### src/rtl/dds_cmd_decoder.sv
// UART command decoder for CHANNELS DDS cores: stages tuning words in per-channel
// shadow registers, commits them on SET/SET_ALL and streams the active word back LSB first.
module dds_cmd_decoder #(
  parameter int CHANNELS = 2,
  parameter int M_WIDTH  = 32
) (
  input  logic                         clk,
  input  logic                         rst,
  input  logic                         received,
  input  logic [7:0]                   rx_byte,
  input  logic                         tx_busy,
  output logic                         transmit,
  output logic [7:0]                   tx_byte,
  output logic [CHANNELS*M_WIDTH-1:0]  m,
  output logic [CHANNELS-1:0]          set,
  output logic [CHANNELS-1:0]          en,
  output logic                         err
);

  localparam int NBYTES = M_WIDTH / 8;
  localparam int SEL_W  = (CHANNELS > 1) ? $clog2(CHANNELS) : 1;
  localparam int K_W    = (NBYTES > 1) ? $clog2(NBYTES) : 1;
  localparam int CNT_W  = $clog2(NBYTES + 1);

  localparam logic [4:0]       CH_LIM = 5'(CHANNELS);
  localparam logic [4:0]       NB_LIM = 5'(NBYTES);
  localparam logic [CNT_W-1:0] NB_CNT = CNT_W'(NBYTES);

  typedef enum logic [3:0] {
    OP_WRITE   = 4'h1,
    OP_SELECT  = 4'h2,
    OP_SET     = 4'h3,
    OP_ENABLE  = 4'h4,
    OP_READ    = 4'h5,
    OP_SET_ALL = 4'h6
  } op_e;

  typedef enum logic {RX_CMD, RX_DATA} rx_state_e;
  typedef enum logic [1:0] {TX_IDLE, TX_SEND, TX_GUARD, TX_WAIT} tx_state_e;

  typedef logic [CHANNELS-1:0][M_WIDTH-1:0] word_arr_t;

  op_e        op;
  logic [3:0] arg;

  rx_state_e           rx_state_q, rx_state_d;
  logic [SEL_W-1:0]    sel_q, sel_d;
  logic [K_W-1:0]      k_q, k_d;
  word_arr_t           shadow_q, shadow_d;
  word_arr_t           m_q, m_d;
  logic [CHANNELS-1:0] en_q, en_d;
  logic [CHANNELS-1:0] set_q, set_d;
  logic                err_q, err_d;
  logic                read_start;

  tx_state_e           tx_state_q, tx_state_d;
  logic [M_WIDTH-1:0]  tx_shift_q, tx_shift_d;
  logic [CNT_W-1:0]    tx_cnt_q, tx_cnt_d;
  logic [7:0]          tx_byte_q, tx_byte_d;
  logic                transmit_q, transmit_d;

  assign op  = op_e'(rx_byte[7:4]);
  assign arg = rx_byte[3:0];

  // Command decode. Data bytes only ever land in shadow, so m changes solely on SET/SET_ALL.
  always_comb begin
    // NOTE: every output of a combinational block gets a default first so no path leaves it unassigned (latch).
    rx_state_d = rx_state_q;
    sel_d      = sel_q;
    k_d        = k_q;
    shadow_d   = shadow_q;
    m_d        = m_q;
    en_d       = en_q;
    set_d      = '0;
    err_d      = 1'b0;
    read_start = 1'b0;

    if (received) begin
      unique case (rx_state_q)
        RX_DATA: begin
          shadow_d[sel_q][{k_q, 3'b000} +: 8] = rx_byte;
          rx_state_d = RX_CMD;
        end
        RX_CMD: begin
          case (op)
            OP_WRITE: begin
              if ({1'b0, arg} < NB_LIM) begin
                k_d        = arg[K_W-1:0];
                rx_state_d = RX_DATA;
              end else begin
                err_d = 1'b1;
              end
            end
            OP_SELECT: begin
              if ({1'b0, arg} < CH_LIM) sel_d = arg[SEL_W-1:0];
              else                      err_d = 1'b1;
            end
            OP_SET: begin
              m_d[sel_q]   = shadow_q[sel_q];
              set_d[sel_q] = 1'b1;
            end
            OP_ENABLE: en_d[sel_q] = arg[0];
            OP_READ: begin
              // The tx side must be fully idle; a READ arriving as it finishes is still refused.
              if (tx_state_q == TX_IDLE) read_start = 1'b1;
              else                       err_d      = 1'b1;
            end
            OP_SET_ALL: begin
              m_d   = shadow_q;
              set_d = '1;
            end
            default: err_d = 1'b1;
          endcase
        end
      endcase
    end
  end

  // Readback: the word is snapshotted into tx_shift at READ, so later SETs do not affect the stream.
  always_comb begin
    tx_state_d = tx_state_q;
    tx_shift_d = tx_shift_q;
    tx_cnt_d   = tx_cnt_q;
    tx_byte_d  = tx_byte_q;
    transmit_d = 1'b0;

    unique case (tx_state_q)
      TX_IDLE: begin
        if (read_start) begin
          tx_shift_d = m_q[sel_q];
          tx_cnt_d   = '0;
          tx_state_d = TX_SEND;
        end
      end
      TX_SEND: begin
        if (!tx_busy) begin
          tx_byte_d  = tx_shift_q[7:0];
          tx_shift_d = tx_shift_q >> 8;
          tx_cnt_d   = tx_cnt_q + 1'b1;
          transmit_d = 1'b1;
          tx_state_d = TX_GUARD;
        end
      end
      // The UART raises tx_busy a cycle after the transmit pulse, so busy is not trusted here.
      TX_GUARD: tx_state_d = TX_WAIT;
      TX_WAIT: begin
        if (!tx_busy) tx_state_d = (tx_cnt_q == NB_CNT) ? TX_IDLE : TX_SEND;
      end
    endcase
  end

  always_ff @(posedge clk) begin
    if (rst) begin
      // NOTE: shadow and m are register banks, but they are reset so a SET straight after reset commits zero.
      rx_state_q <= RX_CMD;
      sel_q      <= '0;
      k_q        <= '0;
      shadow_q   <= '0;
      m_q        <= '0;
      en_q       <= '0;
      set_q      <= '0;
      err_q      <= 1'b0;
      tx_state_q <= TX_IDLE;
      tx_shift_q <= '0;
      tx_cnt_q   <= '0;
      tx_byte_q  <= '0;
      transmit_q <= 1'b0;
    end else begin
      // NOTE: non-blocking assignments so every register samples pre-edge values regardless of order.
      rx_state_q <= rx_state_d;
      sel_q      <= sel_d;
      k_q        <= k_d;
      shadow_q   <= shadow_d;
      m_q        <= m_d;
      en_q       <= en_d;
      set_q      <= set_d;
      err_q      <= err_d;
      tx_state_q <= tx_state_d;
      tx_shift_q <= tx_shift_d;
      tx_cnt_q   <= tx_cnt_d;
      tx_byte_q  <= tx_byte_d;
      transmit_q <= transmit_d;
    end
  end

  assign m        = m_q;
  assign set      = set_q;
  assign en       = en_q;
  assign err      = err_q;
  assign transmit = transmit_q;
  assign tx_byte  = tx_byte_q;

endmodule

### config.mk
export PLATFORM = asap7
export DESIGN_NAME = dds_cmd_decoder
export DESIGN_NICKNAME = d
export VERILOG_FILES = /design/src/rtl/dds_cmd_decoder.sv
export SDC_FILE = /design/constraint.sdc
export NUM_CORES = 1
export LEC_CHECK = 0
export ABC_AREA = 1
export BUFFER_PORTS_ARGS = -buffer_cell BUFx3_ASAP7_75t_R
export CORE_MARGIN = 0.75
export CORE_UTILIZATION = 26
export CORNER = BC
export DETAILED_ROUTE_END_ITERATION = 7
export HOLD_SLACK_MARGIN = 3.0
export PLACE_DENSITY = 0.39
export SETUP_SLACK_MARGIN = 5.0
export SYNTH_ARGS = -nofsm -noshare
export SYNTH_HDL_FRONTEND = slang
export SYNTH_SLANG_ARGS = --single-unit
### constraint.sdc
# times in ps, capacitances in fF
create_clock -name clk -period 270 [get_ports clk]
set_clock_uncertainty 20 [all_clocks]
set_input_delay 27 -clock clk [delete_from_list [all_inputs] [get_ports clk]]
set_output_delay 27 -clock clk [all_outputs]
set_load 5 [all_outputs]
## Word-level counts from Yosys, hierarchy flattened

Index checks and enable logic that the tools add are counted.

- Register bits after elaboration: 183
- Bits in latches: 0
- RAM bits: 0
- Memory bits (read-only): 0
- Input port bits: 12
- Output and inout port bits: 78
- Word-level logic and storage cells: 93
- Memories: 0

- Add/sub/neg operators: 2
- Multiply operators: 0
- Divide/modulo/power cells: 0
- Magnitude comparators: 4
- Equal/unequal tests: 13
- Shifts and indexed selects: 2
- Multiplexer cells: 38
- Bitwise gates (word level): 4
- Reduce and logical (&&, ||, !) cells: 15

Operators with widths:

| operator | count |
|---|---|
| $mux W32 | 8 |
| $bwmux W64 | 2 |
| $pmux W64 S2 | 1 |
| $demux W32 S1 | 2 |
| $pmux W32 S2 | 1 |
| $shift A8 B7 Y32 const A | 1 |
| $shiftx A8 B7 Y32 | 1 |
| $eq A4 B3 Y1 const B | 3 |
| $mux W1 | 12 |
| $reduce_and A3 Y1 | 4 |
| $eq A4 B2 Y1 const B | 2 |
| $pmux W2 S4 | 1 |
| $reduce_and A4 Y1 | 2 |
| $neg A5 Y7 | 1 |
| $mux W2 | 3 |
| $mux W3 | 2 |
| $ne A2 B2 Y1 const B | 3 |
| $pmux W3 S2 | 1 |
| $reduce_or A3 Y1 | 2 |
| $eq A2 B2 Y1 const B | 2 |
| $eq A4 B1 Y1 const B | 1 |
| $lt A4 B2 Y1 const B | 1 |
| $lt A4 B3 Y1 const B | 1 |
| $not A1 Y1 | 4 |
| other kinds (15) | 17 |

## Logic depth before layout (Yosys ltp)

- Depth after elaboration: 7
- Depth in mapped cells: 9
- Depth with buffers taken out: 7

## Least setup slack after synthesis

No wires, ideal clock.

- Kind: reg2reg
- From: register sel_q
- To: register shadow_q[54] in the netlist's numbering
- Library setup time: 15.0 ps
- Data arrival time: 171.3 ps
- Data required time: 235.0 ps
- Slack: 63.6 ps
- Cell stages (with the launch flop): 8
- Path buffers: 2
- Period minus slack after synthesis: 206.4 ps
- Cell sequence: DFFHQNx1 BUFx3 INVx3 AND3x1 NAND2x1 BUFx3 AOI21x1 OA21x2

- Word-level cells in the longest chain between the ends: 5
- Elaborated cells between the ends (all ways): 6
- Those cells by class: 2 x order compare; 3 x mux; 1 x reduce/logical

RTL lines:

| element | line | RTL |
|---|---|---|
| start, declared | 47 | `logic [SEL_W-1:0] sel_q, sel_d;` |
| start signal, assigned | 171 | `sel_q <= sel_d;` |
| $lt A1 B2 Y1 (not written as such) / $ge A1 B1 Y1 (equally long branches) | 81 | `shadow_d[sel_q][{k_q, 3'b000} +: 8] = rx_byte;` |
| $logic_and A1 B1 Y1 (not written as such) | 81 |  |
| $mux W32 (not written as such) | 81 |  |
| $demux W32 S1 * | 81 |  |
| $bwmux W64 * | 81 |  |
| end signal, assigned | 173 | `shadow_q <= shadow_d;` |
| end, declared | 49 | `word_arr_t shadow_q, shadow_d;` |

Mark *: on every way between the ends. The rest lies on a longest branch, timed or not.
A chain may end at the register's enable or synchronous reset.

## Worst setup path after layout

- From: register sel_q
- To: register m_q, in the netlist m[43]

- Word-level cells in the longest chain between the ends: 6
- Elaborated cells between the ends (all ways): 9
- Those cells by class: 2 x order compare; 6 x mux; 1 x reduce/logical

RTL lines:

| element | line | RTL |
|---|---|---|
| $lt A1 B2 Y1 (not written as such) / $ge A1 B1 Y1 (equally long branches) | 99 | `m_d[sel_q] = shadow_q[sel_q];` |
| $logic_and A1 B1 Y1 (not written as such) | 99 |  |
| $mux W32 (not written as such) | 99 |  |
| $demux W32 S1 | 99 |  |
| $bwmux W64 * | 99 |  |
| $pmux W64 S2 * | 85 | `case (op)` |
| end signal, assigned | 174 | `m_q <= m_d;` |
| end, declared | 50 | `word_arr_t m_q, m_d;` |

Mark *: on every way between the ends. The rest lies on a longest branch, timed or not. The select of a mux whose other input is x is not followed.

==> results.md <==
- Outcome: finished clean
- Hold Crit Class: in -> reg
- Overflow after GRT: 0
- Pwr/cell area: approximately 16000 nW/um^2
- Number of post-CTS setup repair buffers: 0
- Non-filler instance count after layout: about 1400
- Number of I/O port buffers: slightly below 90
- Critical path arrival: 257 ps
- Root Buffer: BUFx8
- Crit Path Max Fanout: 72
- Die span in x: 24.9 um
- Min cycle time layout: 231 ps
- Critical path, cell by cell: BUFx24 > NAND2x2 > BUFx3 > NAND3x1 > AOI21x1
- Leakage: around 110 nW
- CORE AREA: ~540 sq um
- H-tree depth: 4
- Critical Path End Type: flop
- Placed insts: about 1300
- Syn nets: around 1100
- Standard-cell rows: between 80 and 90
- Unrepaired setup endpoints after global routing: no
- Final worst slack: around 39 ps
- Vias: between 9000 and 10000
- Max Slew Vio Count: 0
- # DRC: 0
- N_diodes: 0
- TritonCTS Buffers: 17
- Slowest cell on crit path: DFFHQNx2
- Die area: about 620 sq um
- Synth area leaders: DFFHQNx1, OAI21x1, AOI21x1
- Finished Cell Area: around 160 sq um
- Clk sinks: 183
- Area Overhead vs Synth: 15.1%
- DR vias/cell: between 6 and 7
- Wire per inst: approximately 2.7 um
- Worst VDD drop: around 4.5 mV
- Final Util: 0.303
- Worst Path Required: 296 ps
- TNS Setup: 0 ps
- Hold_buf cts: 43
- Worst hold margin: about 5 ps
- First-pass GRT wire length: ~5500 um
- Initial DRT Pass Iterations: 3
- Top-count cell post-synth: INVx1
- Worst slack at placement: slightly below 50 ps
- Remaining antenna violation count: 0
- Largest stage delay on the critical path: ~50 ps
- Post-DP Area: 153 sq um
- Routability congestion estimate: 0.550
- Async SR Flop Fraction: 0
- Detail Placement HPWL: around 2700 um
- Sequential area share after synthesis: 0.374
- Starting Density: 0.263
- Commonest cells post-synth: INVx1, DFFHQNx1, OAI21x1
- Clock Tree Buf Depth: 2
- Slew of the pin with the lowest slew margin: ~120 ps
- Mean Syn Cell Area: between 0.1 and 0.15 sq um
- Netlist cell types: 23
- Fmax achieved: around 4300 MHz
- Yosys warns: 1
- Io pins: 90
- Worst relative slew slack: 0.624
- Clock edge transition at the registers on the reported setup and hold paths: ~12 ps
- # resized after CTS: 0
- Initial DRC Count: approximately 110
- Main flop type after synthesis: DFFHQNx1
- Layout net count: between 1000 and 1500
- Startpoint Class: flop
- Mapped cell area: between 100 and 150 sq um
- Share of the synthesized area in the top cell type: 0.374
- Share of post-route cells with drive strength above 1: 0.214
- Final Hold Vio Count: 0
- Synth Register Bits: ~180
- WS Path Type: reg -> reg
- Die Span Y: 24.9 um
- Yosys top cell by area: DFFHQNx1
- Largest net degree at the start of global routing: 73
- Max cap viols: 0
- Setup Viol. Count Final: 0
- Worst-Skew Late Latency: ~66 ps
- Post-Synthesis Cells: between 1000 and 1500
- Final WL: 3780 um
- GRT Total Usage: 0.0766
- Final worst path period share: 0.855
- Power Total: roughly 2.6 mW
- Vias in the first global route: 8784
- TritonCTS clock tree: done
[area by class of cell]
type | instances | area [sq um]
timing repair buffer | 170 | 15.5
inverter | 201 | 8.97
tap | 172 | 5.02
clock buffer | 27 | 7.79
clock inverter | 5 | 0.452
sequential | 183 | 53.4
multi-input combinational | 641 | 73.1
fill | 2590 | 379
[critical path: cells and delay by family (launching register included)]
kind | cells | cell delay [ps]
buffers and inverters | 2 | 68
flip-flops | 1 | 50
AND/OR/NAND/NOR | 2 | 38
AO/OA/AOI/OAI | 1 | 10
[where the power goes]
part           leakage, nW  switching (mW)  internal [mW]
combinational         68.9           0.198         0.0627
sequential            30.2         0.00660           1.04
clock                 8.12           0.469          0.838
total                  107           0.673           1.94
[registers in the layout, summed over array words and instances, names as in the netlist]
| register | count |
|---|---|
| err | 1 |
| tx_shift_q | 32 |
| k_q | 2 |
| tx_byte | 8 |
| set | 2 |
| m | 64 |
| en | 2 |
| rx_state_q | 1 |
| shadow_q | 64 |
| tx_cnt_q | 3 |
| sel_q | 1 |
| tx_state_q | 2 |
| transmit | 1 |
[cell usage in the layout (no fill, tap or decap), drive strengths merged]
| cell type | count |
|---|---|
| OA21 | 33 |
| DFFHQN | 183 |
| AOI21 | 173 |
| NAND2 | 114 |
| BUF | 197 |
| INV | 206 |
| NOR2 | 33 |
| OA211 | 8 |
| AOI211 | 8 |
| OAI21 | 180 |
| AND2 | 5 |
| NAND3 | 68 |
| AND3 | 9 |
| AO21 | 9 |
| OAI22 | 1 |
[worst paths after layout]
check | from | to | slack [ps] | cells after the start
worst max-delay path | sel_q$_SDFFE_PP0P_ | m[43]$_SDFFE_PP0P_ | 39 | 5
worst min-delay path | rx_byte[0] | shadow_q[56]$_SDFFE_PP0P_ | 5 | 4
worst max register to register | sel_q$_SDFFE_PP0P_ | m[43]$_SDFFE_PP0P_ | 39 | 5
worst min register to register | tx_shift_q[2]$_SDFFE_PP0P_ | tx_shift_q[2]$_SDFFE_PP0P_ | 24 | 3
[logic make-up after synthesis]
family	Yosys count	share of synthesized area
compound gates	412	0.335
simple gates	229	0.177
buf+inv	290	0.114
flops	183	0.374
[metal layers]
layer	share of wire	track usage	vias up	wire [um]
M1	-	-	3769	-
M2	0.45	0.179	5361	1700
M3	0.50	0.154	229	1880
M4	0.030	0.0176	83	113
M5	0.025	0.0208	0	93
M6	0	0	0	0
M7	0	0	-	0
Note: power is estimated with default switching activity, not from simulation.
